File: config.mk
export PLATFORM = ihp-sg13g2
export DESIGN_NAME = spi_master_param
export DESIGN_NICKNAME = d
export VERILOG_FILES = /design/src/rtl/spi_master_param.sv
export SDC_FILE = /design/constraint.sdc
export NUM_CORES = 1
export LEC_CHECK = 0
export BUFFER_PORTS_ARGS = -buffer_cell sg13g2_buf_1
export CORE_ASPECT_RATIO = 1.1
export CORE_MARGIN = 30
export CORE_UTILIZATION = 61
export DETAILED_ROUTE_END_ITERATION = 6
export PLACE_DENSITY = 0.92
export SLEW_MARGIN = 20
export SYNTH_ARGS = -nofsm -noshare
export SYNTH_HDL_FRONTEND = slang
export SYNTH_SLANG_ARGS = --single-unit
File: constraint.sdc
create_clock -name clk -period 2.6 [get_ports clk]
set_input_delay 0.52 -clock clk [delete_from_list [all_inputs] [get_ports clk]]
set_output_delay 0.52 -clock clk [all_outputs]
set_load 0.01 [all_outputs]
File: src/rtl/spi_master_param.sv
// Purpose : parameterised SPI master; one DATA_W-bit MSB-first frame per accepted start, all four SPI modes, N_SLV chip-selects.
// Latency : done pulses 1+(2*DATA_W+2)*CLK_DIV clk cycles after the start cycle; rx_data is valid in that same cycle.
// Backpr. : start is sampled only while idle (busy=0), so a start seen while busy is dropped. An out-of-range slv_sel gives an err pulse.
//
// Ports:
//   clk, reset          rising-edge clock, synchronous active-high reset
//   start               transfer request (idle only)
//   slv_sel, mode       target chip-select index, SPI mode {CPOL,CPHA}
//   tx_data / rx_data   frame to send / last received frame
//   busy, done, err     frame in progress, frame completion pulse, bad slv_sel pulse
//   sclk, mosi, miso    serial clock / data out / data in
//   cs_n                active-low one-hot chip-selects
module spi_master_param #(
  parameter int DATA_W  = 8,
  parameter int N_SLV   = 3,
  parameter int CLK_DIV = 2,
  parameter int SEL_W   = 2
) (
  input  logic              clk,
  input  logic              reset,
  input  logic              start,
  input  logic [SEL_W-1:0]  slv_sel,
  input  logic [1:0]        mode,
  input  logic [DATA_W-1:0] tx_data,
  output logic [DATA_W-1:0] rx_data,
  output logic              busy,
  output logic              done,
  output logic              err,
  output logic              sclk,
  output logic              mosi,
  input  logic              miso,
  output logic [N_SLV-1:0]  cs_n
);

  localparam int CNT_W = (CLK_DIV > 1) ? $clog2(CLK_DIV) : 1;
  localparam int HP_W  = $clog2(2 * DATA_W);

  localparam logic [CNT_W-1:0] CNT_LAST = CNT_W'(CLK_DIV - 1);
  // Index of the last XFER half-period and the one before it.
  localparam logic [HP_W-1:0]  HP_LAST  = HP_W'(2 * DATA_W - 1);
  localparam logic [HP_W-1:0]  HP_PEN   = HP_W'(2 * DATA_W - 2);
  localparam logic [SEL_W:0]   N_SLV_V  = (SEL_W + 1)'(N_SLV);

  typedef enum logic [1:0] {
    IDLE,
    SETUP,
    XFER,
    HOLD
  } state_t;

  state_t state, state_nxt;

  logic [CNT_W-1:0]  div_cnt;   // clk cycles within the current half-period
  logic [HP_W-1:0]   hp_cnt;    // XFER half-period index
  logic [1:0]        mode_q;    // {CPOL, CPHA} for the frame in flight
  logic [DATA_W-1:0] tx_sh;     // bits still to be presented on mosi
  logic [DATA_W-1:0] rx_sh;     // bits sampled so far
  logic [N_SLV-1:0]  cs_dec;

  logic sel_ok;
  logic accept;
  logic reject;
  logic tick;
  logic lead_edge;
  logic trail_edge;
  logic last_trail;
  logic shift_evt;
  logic sample_evt;
  logic frame_end;

  // ---------------------------------------------------------------
  // Next-state logic and per-cycle event strobes.
  // lead_edge/trail_edge mark the clk edge on which sclk moves away
  // from / back to CPOL; all shifting and sampling keys off these.
  // ---------------------------------------------------------------
  always_comb begin
    state_nxt  = state;
    sel_ok     = ({1'b0, slv_sel} < N_SLV_V);
    accept     = 1'b0;
    reject     = 1'b0;
    tick       = (div_cnt == CNT_LAST);
    lead_edge  = 1'b0;
    trail_edge = 1'b0;
    frame_end  = 1'b0;

    case (state)
      IDLE: begin
        if (start) begin
          if (sel_ok) begin
            accept    = 1'b1;
            state_nxt = SETUP;
          end else begin
            reject    = 1'b1;
          end
        end
      end
      SETUP: begin
        // The first XFER half-period opens with the first leading edge.
        if (tick) begin
          state_nxt = XFER;
          lead_edge = 1'b1;
        end
      end
      XFER: begin
        if (tick) begin
          if (hp_cnt == HP_LAST) begin
            state_nxt = HOLD;
          end else if (hp_cnt[0]) begin
            // Moving into an even half-period: a leading edge.
            lead_edge = 1'b1;
          end else begin
            trail_edge = 1'b1;
          end
        end
      end
      HOLD: begin
        if (tick) begin
          state_nxt = IDLE;
          frame_end = 1'b1;
        end
      end
      default: state_nxt = IDLE;
    endcase

    last_trail = trail_edge && (hp_cnt == HP_PEN);

    // CPHA=0: first bit is already on mosi before any edge, later bits
    //         move on trailing edges (not after the final one), sample on leading.
    // CPHA=1: each leading edge presents the next bit, sample on trailing.
    shift_evt  = mode_q[0] ? lead_edge  : (trail_edge && !last_trail);
    sample_evt = mode_q[0] ? trail_edge : lead_edge;
  end

  // One-hot active-low decode of the requested slave.
  always_comb begin
    cs_dec = '1;
    for (int i = 0; i < N_SLV; i++) begin
      cs_dec[i] = (slv_sel != SEL_W'(i));
    end
  end

  always_comb begin
    busy = (state != IDLE);
  end

  // ---------------------------------------------------------------
  // State register
  // ---------------------------------------------------------------
  always_ff @(posedge clk) begin
    if (reset) begin
      state <= IDLE;
    end else begin
      state <= state_nxt;
    end
  end

  // ---------------------------------------------------------------
  // Datapath and registered outputs
  // ---------------------------------------------------------------
  always_ff @(posedge clk) begin
    if (reset) begin
      div_cnt <= '0;
      hp_cnt  <= '0;
      mode_q  <= 2'b00;
      tx_sh   <= '0;
      rx_sh   <= '0;
      rx_data <= '0;
      sclk    <= 1'b0;
      mosi    <= 1'b0;
      cs_n    <= '1;
      done    <= 1'b0;
      err     <= 1'b0;
    end else begin
      done <= frame_end;
      err  <= reject;

      // Half-period divider runs in every non-idle state and restarts
      // at each state change, since those coincide with tick.
      if (state == IDLE || tick) begin
        div_cnt <= '0;
      end else begin
        div_cnt <= div_cnt + CNT_W'(1);
      end

      if (state != XFER) begin
        hp_cnt <= '0;
      end else if (tick) begin
        hp_cnt <= hp_cnt + HP_W'(1);
      end

      if (accept) begin
        mode_q <= mode;
        cs_n   <= cs_dec;
        sclk   <= mode[1];
        rx_sh  <= '0;
        if (mode[0]) begin
          // CPHA=1: nothing is driven until the first leading edge.
          tx_sh <= tx_data;
          mosi  <= 1'b0;
        end else begin
          tx_sh <= {tx_data[DATA_W-2:0], 1'b0};
          mosi  <= tx_data[DATA_W-1];
        end
      end

      if (lead_edge || trail_edge) begin
        sclk <= ~sclk;
      end

      if (shift_evt) begin
        mosi  <= tx_sh[DATA_W-1];
        tx_sh <= {tx_sh[DATA_W-2:0], 1'b0};
      end

      if (sample_evt) begin
        rx_sh <= {rx_sh[DATA_W-2:0], miso};
      end

      if (frame_end) begin
        cs_n    <= '1;
        mosi    <= 1'b0;
        sclk    <= mode_q[1];
        rx_data <= rx_sh;
      end
    end
  end

endmodule

==> run metrics, run 1 <==
DIE AREA=18700 µm²; fin nets=297; crit start category=register; Critical Path RT=2.71 ns; most frequent CP cell=buf_1; Tot GR Track Use=0.0448; pins over their fanout limit=0; final setup fails=0; Buffers on Ports=31; vias=1515; Final GP Congestion=0.504; ys flop type=dfrbpq_1; critical-path maximum fanout=8; critical path class=reg2reg; # rows=21; share of the synthesized area in the top cell type=0.544; Filler cells=271; Worst Reg-to-Reg Cells=7; PwrDens=289 nW/µm²; CTS tree=built; multi-input logic area=1380 µm²; Setup WS pre-CTS=1.06 ns; most frequent cell after synthesis=dfrbpq_1; final setup margin=1.24 ns; Fmax=737 MHz; CTS sink count=40; htree depth=3; Max Transition Viols Final=0; crit end category=register; I/O pins=32; leakage=122 nW; DRT iter0 DRCs=77; number of global-route vias before repair=1534; final hold violations=0; top cells by count, synth=40 x dfrbpq_1, 28 x nand2_1, 18 x a21oi_1, 17 x a22oi_1, 11 x inv_1; Post-CTS Hold Buffers=0; clock root cell=buf_4; synthesized area=3610 µm²; Clock Latency Late Sink=0.22 ns; gr ovfl total=0; status=finished clean; relative slew slack=0.856; first-pass GRT wire length=9380 µm; Worst Path Buf+Inv=2; worst-margin pin slew=0.362 ns; wire per inst=21.0 µm; Die Wd=133 µm; Initial Util=0.622; hold path depth=2; CTS clock-pin slew for the worst setup and hold paths=0.04 ns; TritonRoute pass-1 iters=4; dominant cells by area after synthesis=dfrbpq_1 54%, nand2_1 5.6%, a22oi_1 5.1%; Area growth, synth to finish=14.7%; Tmin final=1.36 ns; initial antenna violation count=0; CTS Buf Count=9; HPWL Detailed=4750 µm; max cap viols=0; Tcrit/Tclk final=0.522; critical path cell sequence=buf_1, nor2b_1, and4_1, or2_1, buf_1, mux2_1, and2_1; Die Span Y=141 µm; fraction of layout cells with a size suffix above 1=0.0502; final core occ=0.714; Critical Path AT=1.47 ns; worst hold path type=reg2reg; WL final=5850 µm; n_taps=0; Yosys cell types=29; Core Area=5790 µm²; Layout Skew=0.00355 ns; DRC=0; Synth Warn #=1; Synth area leader=dfrbpq_1; final setup TNS=0 ns; Crit. path cell count=7; cells after synthesis=200; CP top delay family=simple AND/OR/NAND/NOR gates; final antenna-violating net count=0; largest net degree at the start of global routing=9; synthesized area per cell=18.0 µm²; FF+latch count, synth=40; VDD IR max=2.12 mV; Worst path slowest cell=dfrbpq_1; sequential-to-total area share from yosys stat=0.544; Largest stage delay, worst path=0.24 ns; register area=1960 µm²; RSZ-0062 raised after global routing=false; Max Root-Sink Buffers=2; Vias/cell=5.43; Post-CTS Setup Bufs=0; CTS-repair resized insts=0; antenna cells=0
==> routing by layer <==
layer	vias up	track usage	wire length, µm
Metal1	837	-	-
Metal5	-	0	0
Metal3	20	0.0563	2030
Metal4	0	0	101
Metal2	658	0.131	3720
==> registers in the layout, indices dropped and copies added, names as in the netlist <==
register and cells:
rx_data 8, rx_sh 8, tx_sh 8, hp_cnt 4, cs_n 3, mode_q 2, state 2, div_cnt 1
done 1, err 1, mosi 1, sclk 1
==> placed cells by master (no fill, tap or decap) <==
| cell type | netlist | routed |
|---|---|---|
| a21oi_2 | 2 | 2 |
| a21oi_1 | 18 | 18 |
| or2_1 | 3 | 3 |
| and4_1 | 1 | 1 |
| inv_1 | 11 | 11 |
| nand2_1 | 28 | 28 |
| o21ai_1 | 3 | 3 |
| buf_4 | 1 | 9 |
| nand4_1 | 5 | 5 |
| a22oi_1 | 17 | 17 |
| nand2b_1 | 3 | 3 |
| nor3_2 | 1 | 1 |
| nor2_1 | 8 | 8 |
| and3_1 | 1 | 1 |
| buf_1 | 4 | 44 |
| mux2_1 | 9 | 9 |
| nor2_2 | 1 | 1 |
| nor2b_1 | 6 | 6 |
| nand3_1 | 7 | 7 |
| tiehi | 1 | 40 |
| xnor2_1 | 3 | 3 |
| nand3b_1 | 8 | 8 |
| xor2_1 | 3 | 3 |
| dfrbpq_1 | 40 | 40 |
| nor3_1 | 4 | 4 |
| nor2b_2 | 1 | 1 |
| and2_1 | 3 | 3 |
==> power by group <==
| group | internal [W] | switching [W] | total [W] |
|---|---|---|---|
| Sequential | 0.000850 | 0.00000868 | 0.000859 |
| Combinational | 0.0000337 | 0.0000501 | 0.0000838 |
| Clock | 0.000127 | 0.000125 | 0.000252 |
| Total | 0.00101 | 0.000184 | 0.00119 |
==> worst min-delay path, delay by kind of cell (launching register included) <==
kind / cells / cell delay [ns]
AOI/OAI and AO/OA: 1 / 0.05
DFF: 1 / 0.18
and+or+nand+nor: 1 / 0.03
==> logic make-up after synthesis <==
kind of cell           synth area share
multiplexers                     0.0453
AO/OA/AOI/OAI                     0.112
XOR/XNOR                         0.0242
AND/OR/NAND/NOR                   0.200
flip-flops                        0.544
other                           0.00201
buffers and inverters            0.0730
==> layout make-up <==
class / instances / area share
sequential: 40 / 0.474
tie: 40 / 0.0702
inverter: 11 / 0.0145
timing repair buffer: 44 / 0.0772
multi-input combinational: 135 / 0.333
clock buffer: 9 / 0.0316
==> metrics by stage <==
stage / instance area (µm²) / hold WS, ns / instances / power [W]
global route: 4140 / 0.324 / 279 / 0.00123
CTS: 4140 / 0.306 / 279 / 0.00120
finish: 4140 / 0.300 / 279 / 0.00119
floorplan: 3890 / 0.278 / 239 / 0.000935
detailed placement: 4000 / 0.294 / 270 / 0.000951
global placement: 4000 / 0.290 / 270 / 0.000949
==> path summary, 6_finish.rpt <==
kind              startpoint       end  slack [ns]
setup reg to reg     div_cnt      mosi        1.24
setup / recovery     div_cnt      mosi        1.24
hold reg to reg     tx_sh[7]  tx_sh[7]        0.30
hold / removal      tx_sh[7]  tx_sh[7]        0.30
No activity file was read; power rests on OpenSTA's default activity.
==> run 2: changes to the inputs <==
CORE_UTILIZATION = 56   (was 61)
PLACE_DENSITY = 0.86   (was 0.92)
clock period = 1.4 ns   (was 2.6 ns; I/O delays follow)
==> run 2 against run 1 <==
Compared with the run above: sequential power increased by 86%; non-clock buffer count increased by 3; register-to-register slack got worse by 1.0 ns; critical endpoint is now rx_sh[3]; highest routed layer unchanged; power increased by 87%; combinational power increased by 90%; count of clock-buffer cells in the layout unchanged; clock skew about the same; global-route usage increased by 0.18 points.
==> run metrics, run 2 (synthesis gave the netlist of run 1 again) <==
status=finished clean (unchanged); CP endpoint=rx_sh[3] (was mosi); largest net degree at the start of global routing=9 (unchanged); Critical Path Start=state[1] (was div_cnt); Worst Reg-to-Reg Cells=7 (unchanged); Critical Path RT=1.50 ns (was 2.71 ns); Post-CTS Setup Bufs=0 (unchanged); crit end category=register (unchanged); htree depth=3 (unchanged); relative slew slack=0.895 (was 0.856); most common cell after layout, fill and taps aside=buf_1 (unchanged); RR Endpoint=rx_sh[3] (was mosi); RSZ-0062 raised after global routing=false (unchanged); initial antenna violation count=0 (unchanged); wire per inst=22.4 µm (was 21.0 µm); Largest stage delay, worst path=0.22 ns (was 0.24 ns); Layout Skew=0.00387 ns (was 0.00355 ns); Tmin final=1.20 ns (was 1.36 ns); final hold violations=0 (unchanged); max cap viols=0 (unchanged); Critical Path AT=1.30 ns (was 1.47 ns); Filler cells=334 (was 271); Die Span Y=144 µm (was 141 µm); Core Area=6310 µm² (was 5790 µm²); Initial Util=0.572 (was 0.622); Die Wd=137 µm (was 133 µm); CTS clock-pin slew for the worst setup and hold paths=0.04 ns (about the same); DIE AREA=19700 µm² (was 18700 µm²); Design Power=0.00223 W (was 0.00119 W); final antenna-violating net count=0 (unchanged); Cells after DPL=273 (was 270); Post-CTS Hold Buffers=0 (unchanged); CP top delay family=buffers and inverters (was simple AND/OR/NAND/NOR gates); biggest regs=rx_data: 8 flops, rx_sh: 8 flops, tx_sh: 8 flops (unchanged); first-pass GRT wire length=9960 µm (was 9380 µm); critical path cell sequence=buf_1, nor2b_1, a22oi_1, a21oi_2, buf_1, nand3b_1, a21oi_1 (was buf_1, nor2b_1, and4_1, or2_1, buf_1, mux2_1, and2_1); PwrDens=537 nW/µm² (was 289 nW/µm²); final core occ=0.659 (was 0.714); Max Transition Viols Final=0 (unchanged); worst r2r src=state[1] (was div_cnt); final setup fails=0 (unchanged); TritonRoute pass-1 iters=4 (unchanged); Vias/cell=5.41 (was 5.43); # rows=22 (was 21); CTS Buf Count=9 (unchanged); VDD IR max=3.84 mV (was 2.12 mV); antenna cells=0 (unchanged); Clock Latency Late Sink=0.22 ns (about the same); Tot GR Track Use=0.0466 (was 0.0448); register area=1960 µm² (unchanged); Crit. path cell count=7 (unchanged); I/O pins=32 (unchanged); commonest non-fill, non-tap cells in the layout=47 x buf_1, 40 x dfrbpq_1, 40 x tiehi, 28 x nand2_1, 18 x a21oi_1 (was 44 x buf_1, 40 x dfrbpq_1, 40 x tiehi, 28 x nand2_1, 18 x a21oi_1); Tcrit/Tclk final=0.856 (was 0.522); worst hold path type=in2reg (was reg2reg); critical-path maximum fanout=8 (unchanged); fraction of layout cells with a size suffix above 1=0.0496 (was 0.0502); multi-input logic area=1380 µm² (unchanged); Buffers on Ports=31 (unchanged); CTS sink count=40 (unchanged); DRC=0 (unchanged); fin nets=300 (was 297); Finished Layout Cells=282 (was 279); critical path class=reg2reg (unchanged); final setup TNS=0 ns (unchanged); n_taps=0 (unchanged); Worst path slowest cell=dfrbpq_1 (unchanged); most frequent CP cell=buf_1 (unchanged); CTS tree=built (unchanged); number of global-route vias before repair=1561 (was 1534); clock root cell=buf_4 (unchanged); Fmax=834 MHz (was 737 MHz); hold slack final=0.240 ns (was 0.300 ns); WL final=6330 µm (was 5850 µm); gr ovfl total=0 (unchanged); Max Root-Sink Buffers=2 (unchanged); vias=1526 (was 1515); R2R setup slack=0.20 ns (was 1.24 ns); CTS-repair resized insts=0 (unchanged); Area growth, synth to finish=15.3% (was 14.7%); leakage=148 nW (was 122 nW); HPWL Detailed=5050 µm (was 4750 µm); crit start category=register (unchanged); DRT iter0 DRCs=79 (was 77); Final GP Congestion=0.499 (was 0.504); pins over their fanout limit=0 (unchanged); worst-margin pin slew=0.263 ns (was 0.362 ns); Worst Path Buf+Inv=2 (unchanged)
## run 2: changes by cell type in the layout (fill, tap and decap cells not counted), sizes merged
| cell | previous run | this run |
|---|---|---|
| buf | 53 | 56 |
## run 2: stage by stage
stage	setup slack, ns	area [µm²]
3_3_place_gp	0.212	4030
4_1_cts	0.206	4160
3_5_place_dp	0.207	4030
6_report	0.201	4160
2_1_floorplan	0.378	3890
5_1_grt	0.116	4160
## run 2: layout make-up
type,instances,share of cell area
repair buffers,47,0.0821
inverters,11,0.0144
flip-flops and latches,40,0.471
multi-input cells,135,0.331
clock buffers,9,0.0314
tie cells,40,0.0698
## run 2: worst register-to-register path: stages, from the launching register on
cell      delay [ns]
dfrbpq_1        0.22
buf_1           0.16
nor2b_1         0.08
a22oi_1         0.11
a21oi_2         0.09
buf_1           0.16
nand3b_1        0.17
a21oi_1         0.09
## run 2: routing by layer
metal | track usage | routed length [µm]
Metal4 | 0 | 74
Metal5 | 0 | 0
Metal2 | 0.132 | 3850
Metal3 | 0.0611 | 2400
## run 2: worst min path at each step
stage	from	to	depth (start not counted)
floorplan	tx_sh[7]	tx_sh[7]	2
global placement	tx_sh[5]	tx_sh[5]	2
global route	miso	rx_sh[0]	3
CTS	miso	rx_sh[0]	3
detailed placement	tx_sh[5]	tx_sh[5]	2
finish	miso	rx_sh[0]	3
## run 2: where the power goes
| group | internal [W] | switching (W) |
|---|---|---|
| logic | 0.0000633 | 0.0000958 |
| registers | 0.00158 | 0.0000170 |
| clock network | 0.000235 | 0.000241 |
==> run 3: changes to the inputs <==
ABC_AREA = 1   (was default)
==> run 3 against run 2 <==
Compared with the run above: register-to-register slack better by 0.02 ns; largest power group unchanged; non-clock buffer count down 1; highest routed layer unchanged; critical path type unchanged; largest cell class unchanged; sequential share of layout area down 1.2 points; global-route usage down 0.13 points.
==> run metrics, run 3 <==
CTS Buf Count=9 (unchanged); FF+latch count, synth=40 (unchanged); htree depth=3 (unchanged); vias=1613 (was 1526); I/O pins=32 (unchanged); Tcrit/Tclk final=0.840 (was 0.856); critical path cell sequence=inv_2, nor2_1, nor2b_2, nand2_1, nand2_2, nand2_2, nand3_1, buf_2, nor2b_2, nor2_2, nor2b_2 (was buf_1, nor2b_1, a22oi_1, a21oi_2, buf_1, nand3b_1, a21oi_1); HPWL Detailed=4730 µm (was 5050 µm); crit start category=register (unchanged); Post-CTS Hold Buffers=0 (unchanged); Die Span Y=144 µm (about the same); largest net degree at the start of global routing=9 (unchanged); max cap viols=0 (unchanged); crit end category=register (unchanged); fraction of layout cells with a size suffix above 1=0.151 (was 0.0496); ys flop type=dfrbpq_1 (unchanged); TritonRoute pass-1 iters=4 (unchanged); CTS tree=built (unchanged); Synth area leader=dfrbpq_1 (unchanged); final antenna-violating net count=0 (unchanged); WL final=6040 µm (was 6330 µm); cells after synthesis=223 (was 200); Post-CTS Setup Bufs=0 (unchanged); RSZ-0062 raised after global routing=false (unchanged); sequential-to-total area share from yosys stat=0.550 (was 0.544); Critical Path AT=1.30 ns (about the same); wire per inst=19.3 µm (was 22.4 µm); Critical Path Start=state[1] (unchanged); Critical Path RT=1.52 ns (was 1.50 ns); final core occ=0.681 (was 0.659); # rows=22 (unchanged); Core Area=6270 µm² (was 6310 µm²); Synth Warn #=1 (unchanged); DRC=0 (unchanged); Max Transition Viols Final=0 (unchanged); commonest non-fill, non-tap cells in the layout=46 x nand2_1, 42 x buf_1, 40 x dfrbpq_1, 40 x tiehi, 18 x inv_1 (was 47 x buf_1, 40 x dfrbpq_1, 40 x tiehi, 28 x nand2_1, 18 x a21oi_1); Fmax=850 MHz (was 834 MHz); Final GP Congestion=0.512 (was 0.499); worst r2r src=state[1] (unchanged); Buffers on Ports=31 (unchanged); Initial Util=0.569 (was 0.572); final hold violations=0 (unchanged); Layout Skew=0.00299 ns (was 0.00387 ns); CTS sink count=40 (unchanged); Largest stage delay, worst path=0.20 ns (was 0.22 ns); most common cell after layout, fill and taps aside=nand2_1 (was buf_1); leakage=142 nW (was 148 nW); VDD IR max=3.55 mV (was 3.84 mV); CTS-repair resized insts=0 (unchanged); synthesized area=3560 µm² (was 3610 µm²); Yosys cell types=23 (was 29); relative slew slack=0.925 (was 0.895); DRT iter0 DRCs=49 (was 79); CTS clock-pin slew for the worst setup and hold paths=0.04 ns (about the same); antenna cells=0 (unchanged); Tot GR Track Use=0.0453 (was 0.0466); worst-margin pin slew=0.189 ns (was 0.263 ns); PwrDens=534 nW/µm² (was 537 nW/µm²); critical path class=reg2reg (unchanged); final setup fails=0 (unchanged); most frequent cell after synthesis=nand2_1 (was dfrbpq_1); Area growth, synth to finish=19.8% (was 15.3%); Clock Latency Late Sink=0.23 ns (was 0.22 ns); Worst path slowest cell=dfrbpq_1 (unchanged); synthesized area per cell=16.0 µm² (was 18.0 µm²); Vias/cell=5.17 (was 5.41); most frequent CP cell=nor2b_2 (was buf_1); gr ovfl total=0 (unchanged); top cells by count, synth=46 x nand2_1, 40 x dfrbpq_1, 18 x inv_1, 15 x a21oi_1, 15 x nor2b_2 (was 40 x dfrbpq_1, 28 x nand2_1, 18 x a21oi_1, 17 x a22oi_1, 11 x inv_1); pins over their fanout limit=0 (unchanged); initial antenna violation count=0 (unchanged); critical-path maximum fanout=7 (was 8); worst hold path type=in2reg (unchanged); biggest regs=rx_data: 8 flops, rx_sh: 8 flops, tx_sh: 8 flops (unchanged); first-pass GRT wire length=9580 µm (was 9960 µm); Max Root-Sink Buffers=2 (unchanged); status=finished clean (unchanged); Tmin final=1.18 ns (was 1.20 ns); number of global-route vias before repair=1611 (was 1561); n_taps=0 (unchanged); DIE AREA=19500 µm² (was 19700 µm²); Worst Min Path Start=miso (unchanged); Filler cells=318 (was 334); clock root cell=buf_4 (unchanged); dominant cells by area after synthesis=dfrbpq_1 55%, nand2_1 9.4%, nor2b_2 5.3% (was dfrbpq_1 54%, nand2_1 5.6%, a22oi_1 5.1%); Die Wd=136 µm (was 137 µm); share of the synthesized area in the top cell type=0.550 (was 0.544); fin nets=330 (was 300); final setup TNS=0 ns (unchanged)
[run 3: critical path, delay by kind of cell (launching register included)]
family,cells,cell delay [ns]
simple gates,9,0.64
flops,1,0.20
buf+inv,2,0.23
[run 3: area by class of cell]
cell class                 count  area, µm²  area share
multi-input combinational    156       1420       0.332
tie                           40        290      0.0680
timing repair buffer          46        347      0.0812
inverter                      21        123      0.0289
sequential                    40       1960       0.459
clock buffer                   9        131      0.0306
[run 3: through the flow]
step           instances  worst slack, ns  hold WS (ns)  cell area, µm²  power [W]
2_1_floorplan        262            0.362         0.270            3850    0.00176
3_3_place_gp         301            0.154         0.278            4120    0.00181
3_5_place_dp         301            0.104         0.283            4120    0.00181
4_1_cts              310           0.0926         0.220            4250    0.00229
5_1_grt              312            0.128         0.226            4270    0.00236
6_report             312            0.224         0.229            4270    0.00228
[run 3: cells by family after synthesis]
| group | synth area share |
|---|---|
| flops | 0.550 |
| compound gates | 0.0931 |
| other cells | 0.00204 |
| simple gates | 0.305 |
| buf+inv | 0.0499 |
[run 3: path summary, 6_finish.rpt]
kind,endpoint,slack (ns),depth (start not counted)
worst min-delay path,rx_sh[0],0.23,3
worst min register to register,rx_data[4],0.29,2
worst max register to register,tx_sh[1],0.22,11
worst max-delay path,tx_sh[1],0.22,11
[run 3: per-layer routing]
metal | vias up | wire length, µm | part of all wire | global-route usage
Metal1 | 903 | - | - | -
Metal4 | 0 | 52 | 0.0086 | 0
Metal3 | 19 | 2590 | 0.43 | 0.0683
Metal5 | - | 0 | 0 | 0
Metal2 | 691 | 3390 | 0.56 | 0.119
[run 3: where the power goes]
part	switching (W)	internal [W]
sequential	0.0000181	0.00159
clock	0.000243	0.000235
combinational	0.000118	0.0000756
total	0.000379	0.00190
